This design was run with a modified .lib file in place of the original IHP SG13G2 PDK's. Gate delays, capacitances and power were changed (see the excerpt below), so these are not the results of the original IHP SG13G2. The PDK's .lef, .gds and wire RC files are unchanged.

## src/rtl/wc_tile_ctrl.sv

```systemverilog
// Tile sequencer for a windowed-compute (WC) datapath: assembles 5-sample windows
// from a serial stream, issues them under FIFO credit, and buffers results as output tiles.
module wc_tile_ctrl #(
  parameter int W   = 10,
  parameter int LAT = 2,
  parameter int FD  = 4
) (
  input  logic             clk,
  input  logic             rst,
  input  logic             start,
  input  logic [7:0]       num_tiles,
  input  logic             s_valid,
  output logic             s_ready,
  input  logic [W-1:0]     s_data,
  output logic [5*W-1:0]   wc_D,
  input  logic [3*W-1:0]   wc_Z,
  output logic             m_valid,
  input  logic             m_ready,
  output logic [3*W-1:0]   m_data,
  output logic             busy,
  output logic             done
);

  localparam int PW = (FD > 1) ? $clog2(FD) : 1;
  localparam int CW = $clog2(FD + 1);

  typedef enum logic [1:0] {IDLE, FILL, RUN, DRAIN} state_t;

  state_t             state_q, state_d;
  logic [5*W-1:0]     win_q, win_d;
  logic [2:0]         new_cnt_q, new_cnt_d;
  logic [7:0]         issued_q, issued_d;
  logic [7:0]         num_q, num_d;
  logic [LAT-1:0]     vld_q, vld_d;
  logic [3*W-1:0]     mem_q [FD];
  logic [3*W-1:0]     mem_d [FD];
  logic [PW-1:0]      wr_q, wr_d, rd_q, rd_d;
  logic [CW-1:0]      cnt_q, cnt_d;
  logic               done_q, done_d;

  logic               active, credit, issue, accept, push, pop;
  logic [2:0]         need;
  logic [31:0]        inflight;
  logic [LAT:0]       vld_ext;

  always_comb begin
    state_d   = state_q;
    win_d     = win_q;
    new_cnt_d = new_cnt_q;
    issued_d  = issued_q;
    num_d     = num_q;
    wr_d      = wr_q;
    rd_d      = rd_q;
    cnt_d     = cnt_q;
    mem_d     = mem_q;
    done_d    = 1'b0;

    inflight = '0;
    for (int i = 0; i < LAT; i++) inflight = inflight + 32'(vld_q[i]);

    active  = (state_q == FILL) || (state_q == RUN);
    need    = (state_q == FILL) ? 3'd5 : 3'd3;
    s_ready = active && (new_cnt_q < need);
    // Credit counts results still inside the WC pipe so the FIFO can never overflow.
    credit  = (inflight + 32'(cnt_q)) < 32'(FD);
    issue   = active && (new_cnt_q == need) && credit;
    accept  = s_valid && s_ready;
    push    = vld_q[LAT-1];
    pop     = (cnt_q != '0) && m_ready;

    case (state_q)
      IDLE: begin
        if (start) begin
          num_d     = num_tiles;
          issued_d  = '0;
          new_cnt_d = '0;
          win_d     = '0;
          state_d   = (num_tiles == 8'd0) ? DRAIN : FILL;
        end
      end
      FILL, RUN: begin
        if (accept) begin
          win_d     = {s_data, win_q[5*W-1:W]};
          new_cnt_d = new_cnt_q + 3'd1;
        end
        if (issue) begin
          new_cnt_d = '0;
          issued_d  = issued_q + 8'd1;
          state_d   = ((issued_q + 8'd1) == num_q) ? DRAIN : RUN;
        end
      end
      DRAIN: begin
        if ((inflight == '0) && (cnt_q == '0)) begin
          state_d = IDLE;
          done_d  = 1'b1;
        end
      end
      default: state_d = IDLE;
    endcase

    vld_ext = {vld_q, issue};
    vld_d   = vld_ext[LAT-1:0];

    if (push) begin
      mem_d[wr_q] = wc_Z;
      wr_d = (wr_q == PW'(FD - 1)) ? '0 : wr_q + PW'(1);
    end
    if (pop) rd_d = (rd_q == PW'(FD - 1)) ? '0 : rd_q + PW'(1);
    case ({push, pop})
      2'b10:   cnt_d = cnt_q + CW'(1);
      2'b01:   cnt_d = cnt_q - CW'(1);
      default: cnt_d = cnt_q;
    endcase

    wc_D    = win_q;
    m_valid = (cnt_q != '0);
    m_data  = m_valid ? mem_q[rd_q] : '0;
    busy    = (state_q != IDLE);
    done    = done_q;
  end

  always_ff @(posedge clk or posedge rst) begin
    if (rst) begin
      state_q   <= IDLE;
      win_q     <= '0;
      new_cnt_q <= '0;
      issued_q  <= '0;
      num_q     <= '0;
      vld_q     <= '0;
      mem_q     <= '{default: '0};
      wr_q      <= '0;
      rd_q      <= '0;
      cnt_q     <= '0;
      done_q    <= 1'b0;
    end else begin
      state_q   <= state_d;
      win_q     <= win_d;
      new_cnt_q <= new_cnt_d;
      issued_q  <= issued_d;
      num_q     <= num_d;
      vld_q     <= vld_d;
      mem_q     <= mem_d;
      wr_q      <= wr_d;
      rd_q      <= rd_d;
      cnt_q     <= cnt_d;
      done_q    <= done_d;
    end
  end

endmodule

```

## config.mk

```make
export PLATFORM = ihp-sg13g2
export DESIGN_NAME = wc_tile_ctrl
export DESIGN_NICKNAME = d
export VERILOG_FILES = /design/src/rtl/wc_tile_ctrl.sv
export SDC_FILE = /design/constraint.sdc
export NUM_CORES = 1
export LEC_CHECK = 0
export BUFFER_PORTS_ARGS = -buffer_cell sg13g2_buf_2
export CORE_MARGIN = 24
export CORE_UTILIZATION = 35
export DETAILED_ROUTE_END_ITERATION = 10
export LIB_FILES = /design/modified/sg13g2_stdcell_typ_1p20V_25C.lib
export PLACE_DENSITY = 0.55
export SYNTH_ARGS = -nofsm -noshare
export SYNTH_HDL_FRONTEND = slang
export SYNTH_SLANG_ARGS = --single-unit
```

## constraint.sdc

```tcl
create_clock -name clk -period 3.85 [get_ports clk]
set_input_delay 0.385 -clock clk [delete_from_list [all_inputs] [get_ports clk]]
set_output_delay 0.385 -clock clk [all_outputs]
set_load 0.1 [all_outputs]
```

## ihp-sg13g2_excerpts/config.mk

```make
# From ihp-sg13g2/config.mk (excerpt)
# A value set with ?= is a default, which the design's own settings replace.
export DONT_USE_CELLS += \
sg13g2_lgcp_1 \
sg13g2_sighold \
sg13g2_slgcp_1 \
sg13g2_dfrbp_2
export IO_PLACER_V ?= Metal2
export IO_PLACER_H ?= Metal3
export MIN_ROUTING_LAYER    ?= Metal2
export MAX_ROUTING_LAYER    ?= Metal5
```

## ihp-sg13g2_excerpts/tech.lef

```lef
# From ihp-sg13g2/lef/sg13g2_tech.lef (excerpt)
LAYER Metal2
  TYPE ROUTING ;
  DIRECTION VERTICAL ;
  PITCH 0.48 ;
  WIDTH 0.20 ;
END Metal2
LAYER Metal3
  TYPE ROUTING ;
  DIRECTION HORIZONTAL ;
  PITCH 0.42 ;
  WIDTH 0.20 ;
END Metal3
LAYER Metal4
  TYPE ROUTING ;
  DIRECTION VERTICAL ;
  PITCH 0.48 ;
  WIDTH 0.20 ;
END Metal4
LAYER Metal5
  TYPE ROUTING ;
  DIRECTION HORIZONTAL ;
  PITCH 0.42 ;
  WIDTH 0.20 ;
END Metal5
# From ihp-sg13g2/lef/sg13g2_stdcell.lef (excerpt)
SITE CoreSite
  CLASS CORE ;
  SIZE 0.48 BY 3.78 ;
END CoreSite
```

## ihp-sg13g2_excerpts/setRC.tcl

```tcl
# From ihp-sg13g2/setRC.tcl (excerpt)
# kohm/um and pF/um, for estimates until the routed wires are extracted.
set_layer_rc -layer Metal2 -resistance 2.53519E-03 -capacitance 1.69121E-04
set_layer_rc -layer Metal3 -resistance 1.54329E-03 -capacitance 1.82832E-04
set_layer_rc -layer Metal4 -resistance 6.31424E-04 -capacitance 1.66454E-04
set_layer_rc -layer Metal5 -resistance 6.84051E-04 -capacitance 8.57431E-05
set_wire_rc -signal -resistance 2.07259E-03 -capacitance 1.73072E-04
set_wire_rc -clock -resistance 2.48603E-03 -capacitance 1.44812E-04
```

## ihp-sg13g2_excerpts/modified/cells.lib

```liberty
/* Modified .lib (not the original IHP SG13G2 values) */
/* An excerpt, not the whole library; the values are the modified ones that the flow read. It holds,
   for a selection of cell families, the type with the most instances after synthesis (run 1). Some
   cells of the worst setup path after layout (run 1) are included. Some of that path's arcs have
   their delay table, with only the index points near the path's slews and loads. Of an arc's
   conditions, only those that set its delay on the path are kept. The other tables are samples, cut
   to their first index points. Everything else is left out. */
/* /design/modified/sg13g2_stdcell_typ_1p20V_25C.lib (modified) */
library (sg13g2_stdcell_typ_1p20V_25C) {
  delay_model : table_lookup;
  capacitive_load_unit (1,pf);
  leakage_power_unit : "1pW";
  time_unit : "1ns";
  voltage_unit : "1V";
  input_threshold_pct_fall : 50;
  input_threshold_pct_rise : 50;
  nom_voltage : 1.2;
  output_threshold_pct_fall : 50;
  output_threshold_pct_rise : 50;
  slew_lower_threshold_pct_fall : 20;
  slew_lower_threshold_pct_rise : 20;
  slew_upper_threshold_pct_fall : 80;
  slew_upper_threshold_pct_rise : 80;
  power_lut_template (POWER_7x7ds1) {
    variable_1 : input_transition_time;
    variable_2 : total_output_net_capacitance;
  }
  lu_table_template (TIMING_DELAY_7x7ds1) {
    variable_1 : input_net_transition;
    variable_2 : total_output_net_capacitance;
  }
  power_lut_template (passive_POWER_7x1ds1) {
    variable_1 : input_transition_time;
  }
  cell (sg13g2_a21o_1) {
    area : 12.7008;
    cell_leakage_power : 261.188;
    pin (X) {
      direction : "output";
      function : "((A1*A2)+B1)";
      max_capacitance : 0.3;
      timing () {
        related_pin : "A1";
        timing_sense : positive_unate;
        timing_type : combinational;
        cell_rise (TIMING_DELAY_7x7ds1) {
          index_1 ("0.0186, 0.0966, 0.174");
          index_2 ("0.001, 0.0234");
          values ( \
            "0.146191, 0.274143", \
            "0.211124, 0.339301", \
            "0.257141, 0.387351" \
          );
        }
      }
    }
    pin (A1) {
      direction : "input";
      capacitance : 0.0025817;
    }
    pin (A2) {
      direction : "input";
      capacitance : 0.00266697;
    }
    pin (B1) {
      direction : "input";
      capacitance : 0.00250005;
    }
  }
  cell (sg13g2_and2_1) {
    area : 9.072;
    cell_leakage_power : 134.858;
    pin (X) {
      direction : "output";
      function : "(A*B)";
      max_capacitance : 0.3;
      timing () {
        related_pin : "B";
        timing_sense : positive_unate;
        timing_type : combinational;
        cell_fall (TIMING_DELAY_7x7ds1) {
          index_1 ("0.0186, 0.0966");
          index_2 ("0.001, 0.0234, 0.039");
          values ( \
            "0.0749627, 0.143917, 0.186682", \
            "0.118786, 0.189121, 0.232061" \
          );
        }
      }
      internal_power () {
        related_pin : "B";
        rise_power (POWER_7x7ds1) {
          index_1 ("0.0186, 0.0966");
          index_2 ("0.001, 0.0234, 0.039");
          values ( \
            "0.0055624, 0.00584888, 0.00585056", \
            "0.00538691, 0.00564337, 0.00571194" \
          );
        }
      }
    }
    pin (A) {
      direction : "input";
      capacitance : 0.00183064;
    }
    pin (B) {
      direction : "input";
      capacitance : 0.00182601;
    }
  }
  cell (sg13g2_buf_1) {
    area : 7.2576;
    cell_leakage_power : 121.349;
    pin (X) {
      direction : "output";
      function : "A";
      max_capacitance : 0.3;
    }
    pin (A) {
      direction : "input";
      capacitance : 0.00162964;
    }
  }
  cell (sg13g2_buf_2) {
    area : 9.072;
    pin (X) {
      direction : "output";
      function : "A";
      max_capacitance : 0.6;
      timing () {
        related_pin : "A";
        timing_sense : positive_unate;
        timing_type : combinational;
        cell_rise (TIMING_DELAY_7x7ds1) {
          index_1 ("0.0966, 0.174, 0.3294");
          index_2 ("0.001, 0.0468, 0.078");
          values ( \
            "0.142133, 0.250379, 0.316829", \
            "0.178954, 0.289452, 0.356004", \
            "0.232244, 0.34917, 0.414638" \
          );
        }
      }
    }
    pin (A) {
      direction : "input";
      capacitance : 0.00188587;
    }
  }
  cell (sg13g2_dfrbpq_1) {
    area : 48.9888;
    cell_leakage_power : 536.042;
    pin (Q) {
      direction : "output";
      function : "IQ";
      max_capacitance : 0.3;
      timing () {
        related_pin : "CLK";
        timing_sense : non_unate;
        timing_type : rising_edge;
        cell_rise (TIMING_DELAY_7x7ds1) {
          index_1 ("0.0186, 0.0966");
          index_2 ("0.0234, 0.039");
          values ( \
            "0.398801, 0.47677", \
            "0.467464, 0.545641" \
          );
        }
      }
    }
    pin (CLK) {
      direction : "input";
      capacitance : 0.00182799;
      internal_power () {
        rise_power (passive_POWER_7x1ds1) {
          index_1 ("0.0186, 0.0966, 0.174");
          values ( \
            "0.013698, 0.013219, 0.0132518" \
          );
        }
      }
    }
    pin (D) {
      direction : "input";
      capacitance : 0.000936949;
    }
    pin (RESET_B) {
      direction : "input";
      capacitance : 0.0033572;
    }
    ff (IQ,IQN) {
      clear : "RESET_B'";
      clocked_on : "CLK";
      next_state : "D";
    }
  }
  cell (sg13g2_inv_1) {
    area : 5.4432;
    cell_leakage_power : 76.2339;
    pin (Y) {
      direction : "output";
      function : "!(A)";
      max_capacitance : 0.3;
      timing () {
        related_pin : "A";
        timing_sense : negative_unate;
        timing_type : combinational;
        cell_rise (TIMING_DELAY_7x7ds1) {
          index_1 ("0.0186, 0.0966");
          index_2 ("0.001, 0.0234");
          values ( \
            "0.0211816, 0.0874438", \
            "0.0410284, 0.1312" \
          );
        }
      }
    }
    pin (A) {
      direction : "input";
      capacitance : 0.00252336;
    }
  }
  cell (sg13g2_mux2_1) {
    area : 18.144;
    cell_leakage_power : 362.118;
    pin (X) {
      direction : "output";
      function : "(!S*A0)+(S*A1)";
      max_capacitance : 0.3;
      internal_power () {
        related_pin : "S";
        rise_power (POWER_7x7ds1) {
          index_1 ("0.0186, 0.0966, 0.174");
          index_2 ("0.001, 0.0234, 0.039");
          values ( \
            "0.00717065, 0.00747132, 0.00749305", \
            "0.00709849, 0.00738392, 0.00743005", \
            "0.00707384, 0.00730334, 0.007352" \
          );
        }
      }
    }
    pin (A0) {
      direction : "input";
      capacitance : 0.00219663;
    }
    pin (A1) {
      direction : "input";
      capacitance : 0.00227884;
    }
    pin (S) {
      direction : "input";
      capacitance : 0.00398974;
    }
  }
  cell (sg13g2_mux4_1) {
    area : 38.1024;
    pin (X) {
      direction : "output";
      function : "(A0*(!S0*!S1))+(A1*(S0*!S1))+(A2*(!S0*S1))+(A3*(S0*S1))";
      max_capacitance : 0.3;
      timing () {
        related_pin : "S1";
        timing_sense : negative_unate;
        timing_type : combinational;
        when : "(A0 * !A2 * !S0)";
        cell_fall (TIMING_DELAY_7x7ds1) {
          index_1 ("0.174, 0.3294, 0.6408, 1.263");
          index_2 ("0.001, 0.0234");
          values ( \
            "0.205977, 0.304802", \
            "0.243801, 0.342372", \
            "0.297434, 0.395808", \
            "0.369016, 0.468554" \
          );
        }
      }
    }
    pin (A0) {
      direction : "input";
      capacitance : 0.0021981;
    }
    pin (A1) {
      direction : "input";
      capacitance : 0.00218019;
    }
    pin (A2) {
      direction : "input";
      capacitance : 0.00219703;
    }
    pin (A3) {
      direction : "input";
      capacitance : 0.00224582;
    }
    pin (S0) {
      direction : "input";
      capacitance : 0.00651654;
    }
    pin (S1) {
      direction : "input";
      capacitance : 0.00396426;
    }
  }
  cell (sg13g2_nand2_1) {
    area : 7.2576;
    cell_leakage_power : 112.119;
    pin (Y) {
      direction : "output";
      function : "!(A*B)";
      max_capacitance : 0.3;
      timing () {
        related_pin : "A";
        timing_sense : negative_unate;
        timing_type : combinational;
        cell_rise (TIMING_DELAY_7x7ds1) {
          index_1 ("0.0186, 0.0966");
          index_2 ("0.001, 0.0234, 0.039");
          values ( \
            "0.0395293, 0.151137, 0.226367", \
            "0.0760477, 0.225353, 0.303266" \
          );
        }
      }
    }
    pin (A) {
      direction : "input";
      capacitance : 0.0023376;
    }
    pin (B) {
      direction : "input";
      capacitance : 0.00241228;
    }
  }
  cell (sg13g2_nor2b_1) {
    area : 9.072;
    cell_leakage_power : 134.166;
    pin (Y) {
      direction : "output";
      function : "!(A+!B_N)";
      max_capacitance : 0.3;
      timing () {
        related_pin : "A";
        timing_sense : negative_unate;
        timing_type : combinational;
        cell_rise (TIMING_DELAY_7x7ds1) {
          index_1 ("0.0186, 0.0966");
          index_2 ("0.001, 0.0234");
          values ( \
            "0.0614603, 0.292473", \
            "0.101362, 0.353846" \
          );
        }
      }
    }
    pin (A) {
      direction : "input";
      capacitance : 0.00239725;
    }
    pin (B_N) {
      direction : "input";
      capacitance : 0.00185806;
    }
  }
  cell (sg13g2_o21ai_1) {
    area : 9.072;
    cell_leakage_power : 174.763;
    pin (Y) {
      direction : "output";
      function : "!((A1+A2)*B1)";
      max_capacitance : 0.3;
      timing () {
        related_pin : "A1";
        timing_sense : negative_unate;
        timing_type : combinational;
        cell_rise (TIMING_DELAY_7x7ds1) {
          index_1 ("0.0186, 0.0966");
          index_2 ("0.001, 0.0234, 0.039");
          values ( \
            "0.0862255, 0.288479, 0.426969", \
            "0.122999, 0.330281, 0.469137" \
          );
        }
      }
    }
    pin (A1) {
      direction : "input";
      capacitance : 0.00293325;
    }
    pin (A2) {
      direction : "input";
      capacitance : 0.00290632;
    }
    pin (B1) {
      direction : "input";
      capacitance : 0.00279238;
    }
  }
  cell (sg13g2_or4_1) {
    area : 14.5152;
    cell_leakage_power : 140.243;
    pin (X) {
      direction : "output";
      function : "(A+B+C+D)";
      max_capacitance : 0.3;
      timing () {
        related_pin : "A";
        timing_sense : positive_unate;
        timing_type : combinational;
        cell_rise (TIMING_DELAY_7x7ds1) {
          index_1 ("0.0186, 0.0966");
          index_2 ("0.001, 0.0234, 0.039");
          values ( \
            "0.098623, 0.200299, 0.264809", \
            "0.16152, 0.262972, 0.327504" \
          );
        }
      }
    }
    pin (A) {
      direction : "input";
      capacitance : 0.00261373;
    }
    pin (B) {
      direction : "input";
      capacitance : 0.00252212;
    }
    pin (C) {
      direction : "input";
      capacitance : 0.00248903;
    }
    pin (D) {
      direction : "input";
      capacitance : 0.00240611;
    }
  }
  cell (sg13g2_xnor2_1) {
    area : 14.5152;
    cell_leakage_power : 286.307;
    pin (Y) {
      direction : "output";
      function : "!(A^B)";
      max_capacitance : 0.3;
      timing () {
        related_pin : "A";
        timing_sense : non_unate;
        timing_type : combinational;
        cell_rise (TIMING_DELAY_7x7ds1) {
          index_1 ("0.0186, 0.0966");
          index_2 ("0.001, 0.0234, 0.039");
          values ( \
            "0.0522203, 0.178958, 0.265293", \
            "0.0786603, 0.20984, 0.296524" \
          );
        }
      }
    }
    pin (A) {
      direction : "input";
      capacitance : 0.00483474;
    }
    pin (B) {
      direction : "input";
      capacitance : 0.00437595;
    }
  }
}
```

# results with the modified .lib
# == Word level (Yosys, flattened, before mapping) ==
# Index checks and enable logic that the tools add are counted.
# word_totals
mem_bits_rw,0
mem_bits_ro,0
mem_count,0
latchBits,0
register_bits,201
inputBits,53
# op_classes
shift,0
bitwise,2
n_mux,29
div,0
reduce_logical,22
multipliers,0
addsub,8
order_cmp,5
n_eq_ne,14
# op_table
op,n
bitwise mux 120 bit,1
2-to-1 mux 30 bit,4
2-to-1 mux 50 bit,2
one-hot mux 50 bit (2 select lines),1
binary-select mux 30 bit (select 2 bit),1
demux 30 bit (select 2 bit),1
zero test 32 bit,1
2-to-1 mux 8 bit,2
one-hot mux 8 bit (2 select lines),1
2-to-1 mux 2 bit,6
2-to-1 mux 3 bit,4
one-hot mux 3 bit (2 select lines),2
AND reduction 3 bit,4
equality test 2 bit (second input constant),5
adder 8 x 1 -> 8 bit (second input constant),1
equality test 8 bit,1
zero test 8 bit,1
!= test 2 bit (second input constant),4
logical AND 1 bit,7
adder 3 x 1 -> 3 bit (second input constant),2
greater-or-equal comparator 3 bit (second input constant),2
NOT 2 -> 3 bit,2
one-hot mux 2 bit (3 select lines),1
nonzero test 2 bit,3
other kinds (17),21

# == Longest topological paths before layout ==
# Gate-level depths: netlist (run 1).
# logic_depth
word_depth,8
mapped_depth,9

# == Least setup slack after synthesis (run 1) ==
# OpenSTA, ideal clock, no wires.
# synth_path
path_kind,reg-to-output
from,register cnt_q[1]
to,output port m_data[20]
path_stages_with_launch,6
setup_slack_ns,1.516
path_buffers,3
arrival_time_ns,1.949
required_time_ns,3.465
path_cell_list,dfrbpq_1 -> buf_1 -> or3_1 -> buf_1 -> buf_1 -> and2_1
# synth_between
elab_chain_cells,2
# synth_lines
element,line,text
"start, declared",38,"logic [CW-1:0] cnt_q, cnt_d;"
"start signal, assigned",145,cnt_q <= cnt_d;
nonzero test 3 bit,116,m_valid = (cnt_q != '0);
named net m_valid,17,"output logic m_valid,"
2-to-1 mux 30 bit,117,m_data = m_valid ? mem_q[rd_q] : '0;
"end, declared",19,"output logic [3*W-1:0] m_data,"
# The timed path passes the listed nets, and every way through them passes these cells.

# == Worst setup path in the final report (run 1) ==
# layout_path
from,register rd_q[1]
to,output port m_data[10]
# layout_between
elab_chain_cells,5
# layout_lines
element,line,text
"start, declared",37,"logic [PW-1:0] wr_q, wr_d, rd_q, rd_d;"
"start signal, assigned",144,rd_q <= rd_d;
NOT 2 -> 3 bit (implied by the code),117,
binary-select mux 30 bit (select 2 bit),117,
2-to-1 mux 30 bit (implied by the code) (2 in a row),117,
2-to-1 mux 30 bit,117,
# Every way passes these cells. The select of a mux whose other input is x is not followed.

# == Cells and area after synthesis (run 1), for the excerpt's cell types ==
# synth_cell_usage
cell_type,n,total_area_um2
dfrbpq_1,201,9846.7
mux2_1,187,3392.9
and2_1,82,743.9
buf_1,43,312.1
mux4_1,30,1143.1
nand2_1,14,101.6
xnor2_1,11,159.7
o21ai_1,11,99.8
inv_1,10,54.4
nor2b_1,9,81.6
buf_2,8,72.6
a21o_1,7,88.9
or4_1,2,29.0
types not in the excerpt (22),75,1103.1
all cells,690,17229.5

# == Cell delays on the worst setup path of the routed design (run 1) ==
# With extracted wires. A load is pins plus wire; the timer also models wire resistance, so a delay can differ from the table's value at that load.
# layout_path_start
path_kind,reg-to-output
launch_clock_arrival_ns,0.4458
# layout_path_arcs
cell_type,arc,edge_in_out,wire_delay_in_ns,in_slew_ns,fanout,load_pF,cell_delay_ns
dfrbpq_1,CLK->Q,rise->rise,0.0000,0.0389,6,0.0387,0.4925
buf_2,A->X,rise->rise,0.0013,0.2915,8,0.0542,0.3495
buf_1,A->X,rise->rise,0.0018,0.1810,8,0.0596,0.4141
mux4_1,S1->X,rise->fall,0.0004,0.3752,1,0.0111,0.2960
and2_1,B->X,fall->fall,0.0002,0.0912,1,0.0041,0.1255
buf_2,A->X,fall->fall,0.0000,0.0310,1,0.1042,0.2919
# layout_capture
arrival_time_ns,2.4209
required_time_ns,3.4650
setup_slack_ns,1.0441

# results with the modified .lib
==> key figures, run 1 <==
Clock network
  – Clock sinks: 201
  – Clock Latency Late Sink: 0.44 ns
  – Reg clk slew, reported paths: 0.04 ns
  – Clock Path Buffers: 3
  – Post-CTS Hold Fix Bufs: 0
  – H-tree levels: 2
  – Root Buffer: buf_8
  – # resized after CTS: 0
  – Post-CTS setup buffers: 0
  – CTS tree: done
  – CTS buffer count: 31

Critical path
  – Setup slack, reg-to-reg: 1.09 ns
  – Critical path's most frequent cell: buf_2
  – Worst Reg-to-Reg Cells: 7
  – Setup CP Type: reg -> out
  – WP data arrival: 2.42 ns
  – Worst r2r dst: wc_D[9]
  – FF-to-FF Start: state_q[1]
  – Slowest stage cell, crit path: dfrbpq_1
  – CP Launch Type: flop
  – Worst-path maximum fanout: 8
  – Crit path largest cell delay: 0.49 ns
  – CP Data Required Time: 3.46 ns
  – Crit path cell chain: buf_2 -> buf_1 -> mux4_1 -> and2_1 -> buf_2
  – Critical path capture point type: output port

Floorplan
  – Tap cells: 0
  – Die footprint: 72800 µm²
  – Die Ht: 270 µm
  – Core box area: 48600 µm²
  – # rows: 58
  – Boundary Pins: 137
  – Initial core utilization: 0.354
  – Width of the die: 270 µm

Synthesis
  – Most used DFF post-synth: dfrbpq_1
  – Yosys top cell by area: dfrbpq_1
  – Mean Syn Cell Area: 25.0 µm²
  – Most frequent cells after synthesis: dfrbpq_1, mux2_1, and2_1
  – Share of the synthesized area in the top cell type: 0.572
  – Largest cells by area after synthesis: dfrbpq_1, mux2_1, mux4_1
  – Mapped Cells: 690
  – Syn Std Cell Area: 17200 µm²
  – Syn nets: 743
  – Sequential fraction of the synthesis area: 0.572
  – Unique masters post-synth: 35
  – Most frequent cell after synthesis: dfrbpq_1
  – Synth Register Bits: 201
  – Yosys warns: 1

STA
  – Slew Limit Headroom: 0.629
  – Setup TNS: 0 ns
  – Fin crit period: 2.81 ns
  – RSZ-0062 raised after global routing: no
  – Fin crit share: 0.729
  – Hold violation total from the final report: 0
  – Pins Over Slew Limit: 0
  – Setup violators final: 0
  – Tightest Pin Transition: 0.930 ns
  – FMAX: 0.356 GHz
  – Max-fanout violation count: 0
  – Max Clock Skew: 0.0133 ns

Min path
  – Hold EP: num_q[0]
  – Hold Path Depth: 2
  – Worst min path class: in -> reg
  – Hold_sp: num_tiles[0]

Route
  – DRT Pass-1 Iters: 4
  – Antenna-violating nets left: 0
  – Drt total wl: 30300 µm
  – Vias post-DR: 5516
  – Drt initial violations: 146
  – Via density per instance: 6.20
  – Drt drc: 0
  – Drt wl/cell: 34.1 µm

Global routing
  – All-Layer GR Usage: 0.0549
  – Vias in the first global route: 6294
  – Metal4 Usage GRT: 0
  – Most crowded layer after global routing: Metal2
  – Largest net degree at the start of global routing: 9
  – Global-route wire length before repair: 46300 µm
  – Residual overflow from global routing: 0
  – Initial antenna violation count: 0
  – Metal2 Usage GRT: 0.123
  – Metal3 global-route usage: 0.0982

Power
  – Power Density: 512 nW/µm²
  – Pleak: 3100 nW
  – Tot Pwr: 10.1 mW
  – Worst vdd ir: 0.00596 V

Outcome
  – Status: finished clean

Final layout
  – Share of layout cells above drive strength 1: 0.206
  – Area Overhead vs Synth: 14.7%
  – # fillers: 2828
  – FF/Latch Area: 9850 µm²
  – # diodes: 0
  – Nets: 941
  – Multi-input gate area: 6500 µm²

Place
  – GPL Wtd Cong: 0.553
  – Port Buffers: 136
  – HPWL after DPL: 23100 µm

Job
  – Max-cap violation count: 0
layout by cell type, fill, tap and decap left out, types with 3 or more instances in the layout:
cell type and count:
xor2_1 5, buf_1 85, and4_1 4, nand4_1 3
xnor2_1 11, dfrbpq_1 201, nor4_1 3, nand2b_1 3
o21ai_1 11, buf_8 5, nand2_1 14, buf_16 29
nor2_1 9, mux4_1 30, nand3_1 7, nor2b_1 9
mux2_1 187, nor3_1 9, a21oi_1 6, and2_1 82
buf_2 144, inv_1 10, a21o_1 7
worst max-delay path, delay by kind of cell, from the launching register on:
kind | cells | cell delay (ns)
buffers and inverters | 3 | 1.05
and+or+nand+nor | 1 | 0.13
muxes | 1 | 0.30
DFF | 1 | 0.49
where the power goes:
part           switching, mW  internal (mW)
Combinational           2.31           1.16
Sequential             0.303           4.95
Clock                  0.474          0.910
Total                   3.08           7.03
registers in the layout, summed over array words and instances, names as in the netlist:
signal,flops
wr_q,2
state_q,2
issued_q,8
done,1
wc_D,50
num_q,8
vld_q,2
mem_q,120
cnt_q,3
rd_q,2
new_cnt_q,3
worst max-delay path by stage:
| stage | to | start | cells past startpoint |
|---|---|---|---|
| after detailed placement | wc_D[5] | state_q[1] | 7 |
| final | m_data[10] | rd_q[1] | 5 |
| after global placement | wc_D[5] | state_q[1] | 7 |
| after global routing | m_data[10] | rd_q[0] | 4 |
| after floorplan | cnt_q[0] | rst | 1 |
| after CTS | m_data[10] | rd_q[0] | 4 |
logic make-up after synthesis:
kind of cell	Yosys count	share of synthesized area
buffers and inverters	74	0.0514
XOR/XNOR	16	0.0135
multiplexers	217	0.263
flip-flops	201	0.572
AND/OR/NAND/NOR	154	0.0831
AO/OA/AOI/OAI	28	0.0173
metal layers:
metal / vias to the layer above / wire, µm
Metal2: 2495 / 15000
Metal4: 0 / 97
Metal5: - / 0
Metal1: 3013 / -
Metal3: 8 / 15200
final cells by class:
cell class / count / share of cell area
Sequential cell: 201 / 0.498
Inverter: 11 / 0.00312
Multi-Input combinational cell: 415 / 0.329
Clock buffer: 35 / 0.0730
Timing Repair Buffer: 228 / 0.0969
stage by stage:
| stage | utilization | cells | hold slack (ns) | cell area [µm²] | setup WS, ns |
|---|---|---|---|---|---|
| 2_1_floorplan | - | 690 | 0.389 | 17200 | 0.438 |
| 3_3_place_gp | 0.377 | 855 | 0.406 | 18300 | 1.21 |
| 3_5_place_dp | 0.377 | 855 | 0.414 | 18300 | 1.13 |
| 4_1_cts | 0.406 | 890 | 0.192 | 19800 | 0.904 |
| 5_1_grt | 0.406 | 890 | 0.190 | 19800 | 0.826 |
| 6_report | 0.406 | 890 | 0.225 | 19800 | 1.04 |
Power figures use the tool's default switching activity.
==> run 2: changes to the inputs <==
Settings changed: PLACE_DENSITY 0.55 to 0.57.
Clock period 3.85 ns to 2.5 ns, I/O delays scaled along.
# results with the modified .lib
==> run 2 against run 1 <==
  * Worst hold slack lost 0.13 ns
  * Sequential power is 54% higher
  * Combinational power up 59%
  * Critical path type unchanged
==> key figures, run 2 (synthesis gave the netlist of run 1 again) <==
Final layout
  – Commonest non-fill, non-tap cell in the layout: dfrbpq_1
  – Area Overhead vs Synth: 16.3%
  – Post-route cell area: 20000 µm²
  – Max reg flops: 120
  – # diodes: 0
  – Final cell count without fillers: 906
  – Nets: 957
  – Commonest non-fill, non-tap cells in the layout: dfrbpq_1, mux2_1, buf_2
  – Finished Core Util: 0.412
  – Share of layout cells above drive strength 1: 0.223
  – Top reg by flops: mem_q

Power
  – Worst vdd ir: 0.00721 V
  – Tot Pwr: 15.7 mW
  – Power Density: 785 nW/µm²
  – Pleak: 3050 nW

Route
  – Vias post-DR: 5604
  – Antenna-violating nets left: 0
  – Drt drc: 0
  – DRT Pass-1 Iters: 4
  – Via density per instance: 6.19
  – Drt initial violations: 184
  – Drt wl/cell: 33.8 µm
  – Drt total wl: 30600 µm

Global routing
  – Largest net degree at the start of global routing: 9
  – Initial antenna violation count: 0
  – Vias in the first global route: 6402
  – All-Layer GR Usage: 0.0550
  – Global-route wire length before repair: 46600 µm
  – Residual overflow from global routing: 0

Critical path
  – Critical path capture point type: output port
  – CP Launch Type: flop
  – Worst-path maximum fanout: 7
  – Setup CP Type: reg -> out
  – Worst Reg-to-Reg Cells: 7
  – CP Data Required Time: 2.25 ns
  – WP data arrival: 2.09 ns

Place
  – Placed inst area: 18400 µm²
  – Cells after DPL: 865
  – HPWL after DPL: 23200 µm
  – GPL Wtd Cong: 0.563
  – Pre-CTS setup slack: 0.145 ns
  – Port Buffers: 136

Clock network
  – H-tree levels: 2
  – Root Buffer: buf_8
  – Clock sinks: 201
  – Clock Path Buffers: 3
  – CTS tree: done
  – Clock Latency Late Sink: 0.44 ns
  – Reg clk slew, reported paths: 0.04 ns
  – CTS buffer count: 31

Floorplan
  – Width of the die: 270 µm
  – Initial core utilization: 0.354
  – Boundary Pins: 137
  – Core box area: 48600 µm²
  – # rows: 58
  – Die footprint: 72800 µm²
  – Die Ht: 270 µm
  – Tap cells: 0

STA
  – Hold violation total from the final report: 0
  – Pins Over Slew Limit: 0
  – Slew Limit Headroom: 0.843
  – Fin crit share: 0.935
  – Setup TNS: 0 ns
  – Tightest Pin Transition: 0.393 ns
  – Fin crit period: 2.34 ns
  – FMAX: 0.428 GHz
  – Setup violators final: 0
  – Worst Slack Setup Final: 0.163 ns
  – Max Clock Skew: 0.0178 ns
  – Worst hold slack: 0.0936 ns
  – Max-fanout violation count: 0
  – RSZ-0062 raised after global routing: no

Job
  – Max-cap violation count: 0

Min path
  – Worst min path class: in -> reg
  – Hold Path Depth: 2

Outcome
  – Status: finished clean
run 2: cell types whose count changed in the layout (fill, tap and decap cells not counted), sizes merged:
cell / delta
buf: +16
run 2: final cells by class:
class / instances / area [µm²]
Clock buffer: 35 / 1440
Fill cell: 2868 / 28600
Inverter: 11 / 63.5
Multi-Input combinational cell: 415 / 6500
Sequential cell: 201 / 9850
Timing Repair Buffer: 244 / 2180
run 2: what timing repair did:
action | CTS | global route
resized for setup | 3 | 25
endpoints found under the setup margin | 31 | 49
setup buffers | 0 | 6
hold buffers | 0 | 0
pin swaps | 0 | 2
run 2: worst paths after layout:
path	start	end	slack, ns
max in group asynchronous	rst	wc_D[24]	1.28
hold / removal	num_tiles[0]	num_q[0]	0.09
setup / recovery	rd_q[0]	m_data[28]	0.16
setup reg to reg	state_q[0]	wc_D[37]	0.20
hold reg to reg	vld_q[0]	vld_q[1]	0.43
min in group asynchronous	rst	wc_D[1]	0.21
run 2: power by group:
group	internal [mW]	total [mW]	switching, mW
combinational	1.91	5.50	3.59
clock	1.40	2.13	0.729
sequential	7.63	8.10	0.467
total	10.9	15.7	4.78
run 2: per-layer routing:
metal   wire, µm  global-route usage  part of all wire  up-vias
Metal1         -                   -                 -     3044
Metal2     15900               0.127              0.52     2549
Metal5         0                   0                 0        -
Metal4        48                   0            0.0016        0
Metal3     14700              0.0957              0.48       11
run 2: worst max-delay path, cell delays in order (launching register included):
cell	delay, ns
dfrbpq_1	0.38
buf_4	0.27
buf_2	0.26
mux4_1	0.33
and2_1	0.10
buf_2	0.29
==> run 3: changes to the inputs <==
Settings changed: ABC_AREA set to 1.
# results with the modified .lib
==> run 3 against run 2 <==
  * Via count grew 23%
  * Combinational power rose by 8.9%
  * Sequential power down 4.9%
  * Power rose by 0.70%
  * Core utilization up 1.9 points
  * Critical path depth grew 2
  * Register-to-register slack gained 0.06 ns
  * Synthesized cell count rose by 37%
  * Clock skew is 0.0021 ns lower
==> key figures, run 3 <==
STA
  – Worst hold slack: 0.0827 ns
  – Worst Slack Setup Final: 0.0777 ns
  – Fin crit share: 0.969
  – FMAX: 0.413 GHz
  – RSZ-0062 raised after global routing: yes
  – Tightest Pin Transition: 0.450 ns
  – Setup violators final: 0
  – Slew Limit Headroom: 0.821
  – Max Clock Skew: 0.0157 ns
  – Pins Over Slew Limit: 0
  – Fin crit period: 2.42 ns
  – Max-fanout violation count: 0
  – Hold violation total from the final report: 0
  – Setup TNS: 0 ns

Min path
  – Worst min path class: in -> reg

Synthesis
  – Yosys warns: 1
  – Mapped Cells: 942
  – Most frequent cells after synthesis: dfrbpq_1, o21ai_1, inv_1
  – Share of the synthesized area in the top cell type: 0.575
  – Syn nets: 995
  – Syn Std Cell Area: 17100 µm²
  – Most used DFF post-synth: dfrbpq_1
  – Most frequent cell after synthesis: dfrbpq_1
  – Synth Register Bits: 201
  – Mean Syn Cell Area: 18.2 µm²
  – Largest cells by area after synthesis: dfrbpq_1, mux2_1, o21ai_1
  – Unique masters post-synth: 25
  – Yosys top cell by area: dfrbpq_1
  – Sequential fraction of the synthesis area: 0.575

Clock network
  – Clock sinks: 201
  – H-tree levels: 2
  – Reg clk slew, reported paths: 0.04 ns
  – Root Buffer: buf_8
  – Clock Path Buffers: 3
  – CTS tree: done
  – CTS buffer count: 31
  – Clock Latency Late Sink: 0.45 ns
  – Post-CTS setup buffers: 0

Power
  – Flop pwr share: 0.486
  – Psw: 5.53 mW
  – Pleak: 2870 nW
  – Worst vdd ir: 0.0102 V
  – Clock Power Share: 0.136
  – Comb pwr share: 0.378
  – Switching share of power: 0.349
  – Internal power: 10.3 mW
  – Power Density: 772 nW/µm²

Route
  – Via density per instance: 5.82
  – DR WL Metal3: 16500 µm
  – DRT Pass-1 Iters: 4
  – Drt drc: 0
  – WL Metal4: 254 µm
  – Vias post-DR: 6897
  – Metal2 Routed Length: 16300 µm
  – Drt wl/cell: 27.9 µm
  – Antenna-violating nets left: 0
  – Drt initial violations: 255
  – Drt total wl: 33100 µm

Floorplan
  – Die footprint: 72400 µm²
  – # rows: 57
  – Width of the die: 269 µm
  – Boundary Pins: 137
  – Core box area: 47600 µm²
  – Initial core utilization: 0.360
  – Die Ht: 269 µm
  – Tap cells: 0

Place
  – GPL Wtd Cong: 0.533
  – HPWL after DPL: 25400 µm
  – Port Buffers: 136
  – Pre-CTS setup slack: 0.110 ns

Global routing
  – Vias in the first global route: 7622
  – Largest net degree at the start of global routing: 9
  – Global-route wire length before repair: 51500 µm
  – Initial antenna violation count: 0
  – All-Layer GR Usage: 0.0601
  – Residual overflow from global routing: 0

Final layout
  – Commonest non-fill, non-tap cell in the layout: dfrbpq_1
  – # diodes: 0
  – Commonest non-fill, non-tap cells in the layout: dfrbpq_1, o21ai_1, buf_2
  – Max reg flops: 120
  – Top reg by flops: mem_q
  – Area Overhead vs Synth: 20.0%
  – Nets: 1237
  – # fillers: 2833
  – FF/Latch Area: 9850 µm²
  – Multi-input gate area: 6040 µm²
  – Share of layout cells above drive strength 1: 0.212

Critical path
  – Crit path largest cell delay: 0.44 ns
  – Crit path cell chain: buf_4 -> buf_1 -> nor2_1 -> nor3_2 -> o21ai_1 -> inv_1 -> buf_4
  – Critical path's most frequent cell: buf_4
  – Slowest stage cell, crit path: dfrbpq_2
  – CP Data Required Time: 2.25 ns
  – Setup CP Type: reg -> out
  – Worst-path maximum fanout: 7
  – Critical path capture point type: output port
  – WP data arrival: 2.17 ns
  – CP Launch Type: flop

Outcome
  – Status: finished clean

Job
  – Max-cap violation count: 0
==> run 3: routing by layer <==
metal   vias to the layer above  GRT usage  share of wire
Metal1                     3736          -              -
Metal2                     3115      0.133           0.49
Metal3                       46      0.108           0.50
Metal4                        0   0.000533         0.0077
Metal5                        -          0              0
==> run 3: power by group through the flow <==
| stage | registers [mW] | clock network (mW) | logic [mW] |
|---|---|---|---|
| final | 7.70 | 2.15 | 5.99 |
| after global routing | 7.80 | 2.31 | 6.47 |
| after CTS | 7.72 | 2.19 | 5.95 |
| after detailed placement | 7.78 | 0 | 5.79 |
| after global placement | 7.78 | 0 | 5.76 |
| after floorplan | 8.65 | 0 | 3.71 |
==> run 3: repair_timing <==
action                     in CTS  in global routing
hold buffers                    0                  0
resized for setup              33                 33
cloned                          0                  0
setup endpoints to repair      30                 55
hold endpoints to repair        0                  0
==> run 3: critical path, delay by kind of cell (launching register included) <==
family          cells  cell delay [ns]
flops               1             0.44
buf+inv             4             0.77
simple gates        2             0.38
compound gates      1             0.15
==> run 3: stage by stage <==
step / utilization / std cells / instance area, µm² / power (mW)
final: 0.431 / 1186 / 20500 / 15.8
after global placement: 0.395 / 1151 / 18800 / 13.5
after floorplan: - / 942 / 17200 / 12.4
after CTS: 0.429 / 1186 / 20400 / 15.9
after detailed placement: 0.395 / 1151 / 18800 / 13.6
after global routing: 0.431 / 1186 / 20500 / 16.6
==> run 3: final timing paths <==
check,start,to,slack (ns),cells after the start
max,rd_q[0],m_data[22],0.08,7
min,num_tiles[2],num_q[2],0.08,3
max reg2reg,state_q[1],wc_D[27],0.26,9
min reg2reg,vld_q[0],vld_q[1],0.38,0
max in group asynchronous,rst,mem_q[23],1.32,5
min in group asynchronous,rst,wc_D[18],0.45,3
==> run 3: cell families (layout without fill, tap and decap cells) <==
group           after synthesis  count (layout)  share of synthesized area
compound gates              196             196                      0.108
flops                       201             201                      0.575
xor+xnor                     23              23                     0.0195
simple gates                241             241                      0.123
buf+inv                     188             432                     0.0748
mux                          93              93                     0.0986
==> run 3: final cells by class <==
class,count,share of cell area
clock buffer,35,0.0703
inverter,124,0.0340
multi-input combinational,553,0.294
sequential,201,0.480
timing repair buffer,273,0.121
